==> src/rtl/dcache_snoop_responder.sv <==
// Snoop responder for a two-word-block data cache.
// Handles one bus snoop at a time: it looks up the line, writes it back if dirty, then invalidates or cleans it.
module dcache_snoop_responder #(
  parameter int CPUID     = 0,
  parameter int BLK_WORDS = 2
) (
  input  logic        CLK,
  input  logic        RST,
  input  logic        ccwait,
  input  logic        ccinv,
  input  logic [31:0] ccsnoopaddr,
  input  logic        dwait,
  input  logic        lkp_hit,
  input  logic        lkp_dirty,
  input  logic        lkp_way,
  input  logic [25:0] lkp_tag,
  input  logic [31:0] blk_word0,
  input  logic [31:0] blk_word1,
  output logic [31:0] lkp_addr,
  output logic        dWEN,
  output logic [31:0] daddr,
  output logic [31:0] dstore,
  output logic        inv_en,
  output logic        clean_en,
  output logic        cache_stall,
  output logic        snoop_done
);

  typedef enum logic [2:0] {IDLE, LOOKUP, WB0, WB1, FINISH} state_t;

  state_t      state;
  logic [31:0] snoop_addr;
  logic        snoop_inv;
  logic        way;
  logic [25:0] tag;
  logic [31:0] word0;
  logic [31:0] word1;

  // The matched way is held only for the cache side; this logic never reads it back.
  logic unused_ok;
  assign unused_ok = ^{way, 32'(CPUID), 32'(BLK_WORDS)};

  // A snoop request wins over the cache's own traffic in the very cycle it arrives.
  assign cache_stall = ~RST & ((state != IDLE) | ccwait);
  assign lkp_addr    = (state == IDLE) ? 32'd0 : snoop_addr;

  always_ff @(posedge CLK or posedge RST) begin
    if (RST) begin
      state      <= IDLE;
      snoop_addr <= 32'd0;
      snoop_inv  <= 1'b0;
      way        <= 1'b0;
      tag        <= 26'd0;
      word0      <= 32'd0;
      word1      <= 32'd0;
      dWEN       <= 1'b0;
      daddr      <= 32'd0;
      dstore     <= 32'd0;
      inv_en     <= 1'b0;
      clean_en   <= 1'b0;
      snoop_done <= 1'b0;
    end else begin
      dWEN       <= 1'b0;
      daddr      <= 32'd0;
      dstore     <= 32'd0;
      inv_en     <= 1'b0;
      clean_en   <= 1'b0;
      snoop_done <= 1'b0;
      case (state)
        IDLE: begin
          if (ccwait) begin
            snoop_addr <= ccsnoopaddr;
            snoop_inv  <= ccinv;
            state      <= LOOKUP;
          end
        end
        LOOKUP: begin
          way   <= lkp_way;
          tag   <= lkp_tag;
          word0 <= blk_word0;
          word1 <= blk_word1;
          if (lkp_hit && lkp_dirty) begin
            state  <= WB0;
            dWEN   <= 1'b1;
            daddr  <= {lkp_tag, snoop_addr[5:3], 3'b000};
            dstore <= blk_word0;
          end else begin
            // A dirty hit never reaches here, so only the invalidate pulse is possible.
            state      <= FINISH;
            snoop_done <= 1'b1;
            inv_en     <= lkp_hit & snoop_inv;
          end
        end
        WB0: begin
          dWEN <= 1'b1;
          if (dwait) begin
            daddr  <= {tag, snoop_addr[5:3], 3'b000};
            dstore <= word0;
          end else begin
            state  <= WB1;
            daddr  <= {tag, snoop_addr[5:3], 3'b100};
            dstore <= word1;
          end
        end
        WB1: begin
          if (dwait) begin
            dWEN   <= 1'b1;
            daddr  <= {tag, snoop_addr[5:3], 3'b100};
            dstore <= word1;
          end else begin
            // Written-back line: BusRdX drops it, BusRd demotes it to shared.
            state      <= FINISH;
            snoop_done <= 1'b1;
            inv_en     <= snoop_inv;
            clean_en   <= ~snoop_inv;
          end
        end
        FINISH:  state <= IDLE;
        default: state <= IDLE;
      endcase
    end
  end

endmodule

==> config.mk <==
export PLATFORM = asap7
export DESIGN_NAME = dcache_snoop_responder
export DESIGN_NICKNAME = d
export VERILOG_FILES = /design/src/rtl/dcache_snoop_responder.sv
export SDC_FILE = /design/constraint.sdc
export NUM_CORES = 1
export LEC_CHECK = 0
export BUFFER_PORTS_ARGS = -buffer_cell BUFx2_ASAP7_75t_R
export CAP_MARGIN = 20
export CORE_MARGIN = 1.5
export CORE_UTILIZATION = 55
export CORNER = BC
export DETAILED_ROUTE_END_ITERATION = 6
export PLACE_DENSITY = 0.92
export SETUP_SLACK_MARGIN = 40.0
export SLEW_MARGIN = 20
export SYNTH_ARGS = -nofsm -noshare
export SYNTH_HDL_FRONTEND = slang
export SYNTH_SLANG_ARGS = --single-unit
export TNS_END_PERCENT = 50
==> constraint.sdc <==
# times in ps, capacitances in fF
create_clock -name CLK -period 490 [get_ports CLK]
set_input_delay 24.5 -clock CLK [delete_from_list [all_inputs] [get_ports CLK]]
set_output_delay 24.5 -clock CLK [all_outputs]
set_load 2 [all_outputs]
==> results.md, run 1 <==
- Fin. Hold Viols: 0
- Vias per cell: 6.666
- First-pass GRT wire length: 5227 um
- Vias in the first global route: 10050
- Fin Setup TNS: 0 ps
- Die ar.: ~320 sq um
- VDD IR-drop max: 5.705 mV
- Core area: approximately 220 sq um
- Fin util: between 70 and 80%
- GRT Total Usage: 12.46%
- Library cells used by synthesis: 25
- Worst hold path class: in2reg
- Main synth FF type: DFFASRHQNx1
- Min Tclk post-route: 312.7 ps
- FILL cells: 813
- Reg-to-Reg Start: state[1]
- Worst setup EP type: primary output
- Nets: about 1600
- Total chip power: just over 3 mW
- Share of cells above drive strength 1: around half
- Worst-Skew Late Latency: about 62 ps
- Syn Area/Cell: approximately 0.15 sq um
- CP Launch Type: register
- Antenna Nets Post-Route: 0
- Number of setup violations in the final report: 0
- Placed Instances: approximately 1300
- # DRC: 0
- Seq/Total Area, Yosys: between 50% and 60%
- Area Overhead vs Synth: 41.76%
- CP Launch Point: state[0]
- PD cells: about 17000 nW/um^2
- Area of the mapped netlist: ~120 sq um
- Die Ht: about 18 um
- Rows: 55
- Starting Density: a little under three fifths
- R2R setup slack: between 150 and 200 ps
- HPWL Detailed: approximately 1900 um
- Hold path startpoint: blk_word1[29]
- Fmax: between 3000 and 4000 MHz
- # clock sinks: about 190
- DR WL/cell: roughly 2.2 um
- Global route total overflow: 0
- Placer Congestion: roughly 0.55
- Max FO, Critical Path: 60
- Die W: around 18 um
- Synth Register Bits: 192
- CTS buffer count: 17
- Max-Cap Viols: 0
- Least-Margin Pin Slew: approximately 190 ps
- Most frequent cells in the layout: 525 x BUFx2, 195 x INVx1, 192 x DFFASRHQNx1, 192 x TIEHIx1, 126 x OA21x2
- Pleak: 84.91 nW
- Final cell count without fillers: approximately 1600
- RSZ-0062 raised after global routing: false
- Drt first pass iters: 4
- Via Count: 10800
- Run status: completed
- H-tree depth: 4
- CTS tree: done
- Clock tree root driver cell: BUFx4
- Part of the cycle the worst path needs: 63.81%
- Clk slew on worst S/H paths: between 15 and 20 ps
- Leading cell type in the layout, fill and taps excluded: BUFx2
- WP data arrival: between 200 and 300 ps
- Clock buffer depth: 2
- IO Port Bufs: between 200 and 250
- Slew HR: 40.00%
- Resize count post-CTS: 0
- Critical path class: reg2out
- YS warnings: 1
- I/O pin cnt: 231
- Asr flop ratio synth: 100.0%
- Fin. max-slew vios: 0
- Final wirelength: ~3500 um
- Clock skew: between 3 and 4 ps
- ANT cells: 0
- Req. time, crit path: roughly 470 ps
- Largest net degree at the start of global routing: 61
- Post-synthesis instance total: 814
- Initial DRC count: ~310
==> metal layers <==
metal / routed length, um / part of all wire [%] / track usage (%)
M2: 987 / 28 / 25.64
M3: 1865 / 53 / 26.94
M4: 477 / 14 / 3.939
M5: 184 / 5.2 / 4.458
M6: 0 / 0 / 0
M7: 0 / 0 / 0
==> timing repair <==
action / 4_1_cts / 5_1_grt
setup buffers: 0 / 0
endpoints found under the hold margin: 284 / 31
hold buffers: 265 / 32
==> Yosys cell counts, drive strengths merged (2+ instances only) <==
cell type  count  share of area [%]
NOR2          34                2.4
INV          196                6.9
OR3           90                6.3
AO21           2               0.14
AO32          26                2.4
OR2           35                2.5
DFFASRHQN    192                 59
BUF           61                3.9
OA211          5               0.47
NAND2          2               0.23
AND3           6               0.54
AO222         32                4.5
OA21         126                 10
AND4           2               0.18
==> critical path, cell delays in order (launching register included) <==
cell,delay (ps)
DFFASRHQNx1,43
BUFx3,47
AND3x1,32
BUFx3,47
NOR2x1,17
BUFx2,20
==> cell families after synthesis <==
kind of cell           count (synthesis)  synth area share (%)
buffers and inverters                257                 10.85
other                                  2               0.07048
AO/OA/AOI/OAI                        192                 18.02
flip-flops                           192                 58.64
AND/OR/NAND/NOR                      170                 12.28
XOR/XNOR                               1                0.1410
==> registers in the layout, indices dropped and copies added (netlist names), 3 cells and up <==
signal,cells
word1,32
daddr,30
state,3
word0,32
snoop_addr,32
dstore,32
tag,26
==> metrics by stage <==
stage	worst slack (ps)	area (sq um)	hold slack [ps]
after CTS	174.9	173.6	-9.888
after global routing	173.6	176.0	-0.08506
after floorplan	102.8	132.5	29.04
after detailed placement	207.6	149.1	37.26
final	177.3	176.0	0.8129
after global placement	204.9	148.4	39.57
==> path summary, 6_finish.rpt <==
check                      depth (start not counted)              to
setup / recovery                                   5     lkp_addr[2]
hold / removal                                     4       word1[29]
setup reg to reg                                   4       word1[17]
hold reg to reg                                    1        clean_en
max in group asynchronous                          6        daddr[3]
min in group asynchronous                          5  snoop_addr[21]
==> report_power, final <==
part	total (mW)	internal (mW)	switching, mW
combinational	1.55	0.779	0.770
sequential	1.06	0.947	0.114
clock	0.465	0.236	0.229
==> area by class of cell <==
cell class | count | area [sq um] | share of cell area [%]
clock buffers | 20 | 3.907 | 2.221
clock inverters | 10 | 1.327 | 0.7541
inverters | 196 | 8.602 | 4.889
multi-input cells | 363 | 37.84 | 21.50
flip-flops and latches | 192 | 72.78 | 41.37
well taps | 110 | 3.208 | 1.823
tie cells | 194 | 8.486 | 4.823
repair buffers | 535 | 39.80 | 22.62
Note: power is estimated with default switching activity, not from simulation.
==> run 2, diff against run 1 <==
==> constraint.sdc (replaced) <==
# times in ps, capacitances in fF
create_clock -name CLK -period 310 [get_ports CLK]
set_input_delay 15.5 -clock CLK [delete_from_list [all_inputs] [get_ports CLK]]
set_output_delay 15.5 -clock CLK [all_outputs]
set_load 2 [all_outputs]
==> run 2 against run 1 <==
Global-route usage shrank 0.25 points; critical path depth shrank 1; the run now ends with negative hold slack unresolved; sequential power grew 58%; clock power grew 66%; hold slack lost 0.91 ps; first-iteration DRC count shrank 8.3%; largest cell class unchanged.
==> results.md, run 2 (synthesis results as in run 1) <==
- Area Overhead vs Synth: 47.10%
- Die Ht: 18.02 um (unchanged)
- Die W: 18.02 um (unchanged)
- Antenna Nets Post-Route: 0 (unchanged)
- RSZ-0062 raised after global routing: false
- Area after DPL: 148.9 sq um (-0.11%)
- # DRC: 0 (unchanged)
- Clock tree root driver cell: BUFx4
- Total chip power: 5.024 mW (+63%)
- Rows: 55 (unchanged)
- IO Port Bufs: 227 (unchanged)
- Fmax: roughly 3700 MHz
- First-pass GRT wire length: 5146 um (-1.5%)
- HPWL Detailed: 1918 um (+0.97%)
- Fin. max-slew vios: 0 (unchanged)
- Share of cells above drive strength 1: 53.50% (+2.4 points)
- Reg-to-Reg Start: state[1]
- GRT Total Usage: 12.21% (-0.25 points)
- Clock buffer depth: 2 (unchanged)
- Starting Density: 55.88% (unchanged)
- Largest net degree at the start of global routing: 91 (+49%)
- CTS buffer count: 17 (unchanged)
- Die ar.: 324.8 sq um (unchanged)
- CP Launch Type: register
- Clock skew: 4.948 ps (+1.325 ps)
- FILL cells: 755 (-7.1%)
- Footprint of the multi-input gates: 37.84 sq um (unchanged)
- Critical path class: reg2out
- Worst setup EP type: primary output
- Fin. Hold Viols: 2 (+2)
- WP data arrival: 258 ps (-30 ps)
- Req. time, crit path: 295 ps (-171 ps)
- Worst hold path class: in2async
- Vias in the first global route: 10120 (+0.71%)
- Slew HR: 38.18% (-1.8 points)
- # clock sinks: 192 (unchanged)
- Min Tclk post-route: 273.9 ps
- Drt first pass iters: 4 (unchanged)
- Placer Congestion: 0.5537 (+1.1%)
- Max FO, Critical Path: 33 (-45%)
- CTS tree: done
- Nets: 1704 (+4.6%)
- VDD IR-drop max: 8.889 mV (+56%)
- Vias per cell: 6.697 (+0.46%)
- Most frequent cells in the layout: 593 x BUFx2, 195 x INVx1, 192 x DFFASRHQNx1, 192 x TIEHIx1, 126 x OA21x2
- PD cells: 27510 nW/um^2 (+57%)
- Part of the cycle the worst path needs: approximately 90%
- Run status: finished with violations
- Finished layout cell area: 182.6 sq um (+3.8%)
- Max-Cap Viols: 0 (unchanged)
- Number of setup violations in the final report: 0 (unchanged)
- CP Launch Point: state[1]
- Clk slew on worst S/H paths: 17 ps (about the same)
- ANT cells: 0 (unchanged)
- DR WL/cell: 2.206 um (+1.7%)
- Leading cell type in the layout, fill and taps excluded: BUFx2
- Core area: 222.1 sq um (unchanged)
- Fin Setup TNS: 0 ps (unchanged)
- Final wirelength: 3744 um (+6.5%)
- Global route total overflow: 0 (unchanged)
- Pleak: 88.98 nW (+4.8%)
- H-tree depth: 4 (unchanged)
- I/O pin cnt: 231 (unchanged)
- Initial DRC count: 287 (-8.3%)
- Sequential cell area: 72.78 sq um (unchanged)
- Least-Margin Pin Slew: 197.8 ps (+5.842 ps)
- Fin Hold WS: -0.1001 ps (-0.9130 ps)
- Worst-Skew Late Latency: 65 ps (+3 ps)
- Via Count: 11360 (+5.2%)
- Violated checks: negative hold slack
[run 2: power breakdown]
part	total, mW	internal (mW)	switching, mW	leakage, nW
Clock	0.771	0.375	0.396	4.70
Combinational	2.57	1.30	1.27	62.0
Sequential	1.68	1.50	0.181	22.3
[run 2: path summary, 6_finish.rpt]
| path | end | slack [ps] | cells past startpoint |
|---|---|---|---|
| max | lkp_addr[27] | 36 | 4 |
| max in group asynchronous | snoop_addr[22] | 191 | 5 |
| min in group CLK | daddr[18] | 2 | 5 |
| min reg2reg | clean_en | 40 | 1 |
| max reg2reg | dstore[3] | 55 | 5 |
| min | snoop_addr[26] | -0.1 | 4 |
[run 2: metal layers]
layer	up-vias	GRT usage, %	routed length (um)
M6	0	0	0
M7	-	0	0
M2	5968	25.12	1004
M3	1238	26.48	2036
M1	3964	-	-
M5	0	3.874	199
M4	194	4.204	504
[run 2: through the flow]
step | util (%) | setup slack [ps] | std cells
global route | 82.20 | 42.04 | 1697
detailed placement | 67.04 | 81.38 | 1295
global placement | 67.04 | 82.14 | 1295
floorplan | - | 117.9 | 1006
CTS | 78.83 | 42.48 | 1595
finish | 82.20 | 36.07 | 1697
[run 2: area by class of cell]
class,count,share of cell area [%]
tap,110,1.757
tie,194,4.647
clock buffer,19,2.068
clock inverter,13,1.565
inverter,196,4.719
multi-input combinational,363,20.72
sequential,192,39.86
timing repair buffer,610,24.66
[run 2: repair_timing]
item,in CTS,in global routing
hold buffers,267,99
gates resized for setup,1,0
setup buffers,1,3
endpoints found under the hold margin,255,101
setup endpoints to repair,33,33
[run 2: critical path: stages, from the launching register on]
cell         delay, ps
DFFASRHQNx1         58
AND3x1              30
BUFx4               38
NOR2x1              20
BUFx2               21
==> run 3, diff against run 2 <==
--- a/config.mk
+++ b/config.mk
@@ -12,6 +12,7 @@
 export CORNER = BC
 export DETAILED_ROUTE_END_ITERATION = 6
 export PLACE_DENSITY = 0.92
+export REMOVE_ABC_BUFFERS = 1
 export SETUP_SLACK_MARGIN = 40.0
 export SLEW_MARGIN = 20
 export SYNTH_ARGS = -nofsm -noshare
==> run 3 against run 2 <==
The run now ends clean; first-iteration DRC count grew 1.4%; sequential power about the same; via count is 1.1% higher; hold slack gained 1.1 ps; die area is the same; sequential cell count did not move; global-route usage up 0.23 points; routed wire length shrank 0.40%; critical endpoint is now lkp_addr[23]; highest routed layer unchanged.
==> results.md, run 3 (synthesis results as in run 1) <==
- FILL cells: 755 (unchanged)
- Core area: 222.1 sq um (unchanged)
- # clock sinks: 192 (unchanged)
- Most frequent cells in the layout: 594 x BUFx2, 195 x INVx1, 192 x DFFASRHQNx1, 192 x TIEHIx1, 126 x OA21x2
- Rows: 55 (unchanged)
- M3 WL post-DR: 2004 um (-1.6%)
- Critical path class: reg2out
- M2 wire length: 956 um (-4.8%)
- Vias in the first global route: 10160 (+0.38%)
- Final wirelength: 3729 um (-0.40%)
- Nets: 1705 (+0.059%)
- Number of setup violations in the final report: 0 (unchanged)
- Largest net degree at the start of global routing: 63 (-31%)
- Starting Density: 55.88% (unchanged)
- CTS tree: done
- Clock skew: 4.314 ps (-0.6340 ps)
- Clk slew on worst S/H paths: 17 ps (about the same)
- Fmax: 3840 MHz (+5.2%)
- Clock tree root driver cell: BUFx4
- Drt first pass iters: 4 (unchanged)
- IO Port Bufs: 227 (unchanged)
- RSZ-0062 raised after global routing: false
- Worst-Skew Late Latency: 65 ps (about the same)
- Worst setup EP type: primary output
- # DRC: 0 (unchanged)
- Max FO, Critical Path: 33 (unchanged)
- Slew HR: 50.19% (+12 points)
- Pleak: 89.02 nW (about the same)
- Total chip power: 5.004 mW (-0.40%)
- Placer Congestion: 0.5691 (+2.8%)
- Max-Cap Viols: 0 (unchanged)
- Req. time, crit path: 295 ps (about the same)
- Fin. Hold Viols: 0 (-2)
- Die W: 18.02 um (unchanged)
- GRT Total Usage: 12.44% (+0.23 points)
- HPWL Detailed: 1942 um (+1.3%)
- ANT cells: 0 (unchanged)
- Worst hold path class: in2reg
- Via Count: 11490 (+1.1%)
- Part of the cycle the worst path needs: 84.00% (-4.4 points)
- Fin Setup TNS: 0 ps (unchanged)
- Run status: completed
- WP data arrival: 245 ps (-14 ps)
- Clock buffer depth: 2 (unchanged)
- CP Launch Type: register
- Leading cell type in the layout, fill and taps excluded: BUFx2
- Antenna Nets Post-Route: 0 (unchanged)
- Share of cells above drive strength 1: 53.53% (about the same)
- WL M4: 522 um (+3.6%)
- DR WL/cell: 2.196 um (-0.46%)
- Die Ht: 18.02 um (unchanged)
- H-tree depth: 4 (unchanged)
- Fin util: 81.94% (-0.26 points)
- Initial DRC count: 291 (+1.4%)
- First-pass GRT wire length: 5203 um (+1.1%)
- Fin. max-slew vios: 0 (unchanged)
- CTS buffer count: 17 (unchanged)
- VDD IR-drop max: 9.925 mV (+12%)
- Vias per cell: 6.769 (+1.1%)
- Die ar.: 324.8 sq um (unchanged)
- Least-Margin Pin Slew: 159.4 ps (-38.43 ps)
- Area Overhead vs Synth: 46.65%
- PD cells: 27490 nW/um^2 (about the same)
- Global route total overflow: 0 (unchanged)
- I/O pin cnt: 231 (unchanged)
- R2R setup slack: 56 ps (about the same)
- Min Tclk post-route: 260.4 ps (-13.52 ps)
## run 3: worst paths after layout
check,startpoint,to,cells after the start
max,state[2],lkp_addr[23],4
min,lkp_tag[5],daddr[11],5
max reg2reg,state[0],word1[22],5
min reg2reg,snoop_inv,clean_en,1
max in group asynchronous,RST,snoop_addr[15],5
min in group asynchronous,RST,snoop_addr[26],4
## run 3: what timing repair did
item                                   4_1_cts  5_1_grt
setup buffers                                1        2
hold buffers                               267      100
endpoints found under the hold margin      243      109
pin swaps                                    0        0
gates resized for setup                      1        1
setup endpoints to repair                   26       30
## run 3: per-stage QoR
stage               worst slack, ps  area [sq um]  hold WS (ps)  cells
floorplan                    -238.5         127.6         20.05    945
global placement              78.13         148.9         31.89   1296
detailed placement            74.28         148.9         31.96   1296
CTS                           41.18         174.5        -28.29   1596
global route                  43.62         182.0        -1.119   1698
finish                        49.60         182.0        0.9593   1698
## run 3: critical path: stages, from the launching register on
cell and delay [ps]:
DFFASRHQNx1 64, AND3x1 31, BUFx4f 40, NOR2x1 16, BUFx2 20
## run 3: where the power goes
group | switching, mW | internal (mW)
clock | 0.405 | 0.360
combinational | 1.27 | 1.30
sequential | 0.181 | 1.50
## run 3: layout make-up
class / instances / area, sq um / area share [%]
clock inverter: 14 / 2.508 / 1.378
sequential: 192 / 72.78 / 39.99
inverter: 196 / 8.602 / 4.726
multi-input combinational: 363 / 37.84 / 20.79
tie: 194 / 8.486 / 4.662
timing repair buffer: 611 / 45.05 / 24.75
tap: 110 / 3.208 / 1.762
clock buffer: 18 / 3.543 / 1.946
## run 3: layer usage
layer	vias to the layer above	share of wire (%)	track usage, %
M1	3966	-	-
M2	6010	26	24.10
M3	1294	54	28.01
M4	224	14	3.710
M5	0	6.6	4.781
M6	0	0	0
M7	-	0	0
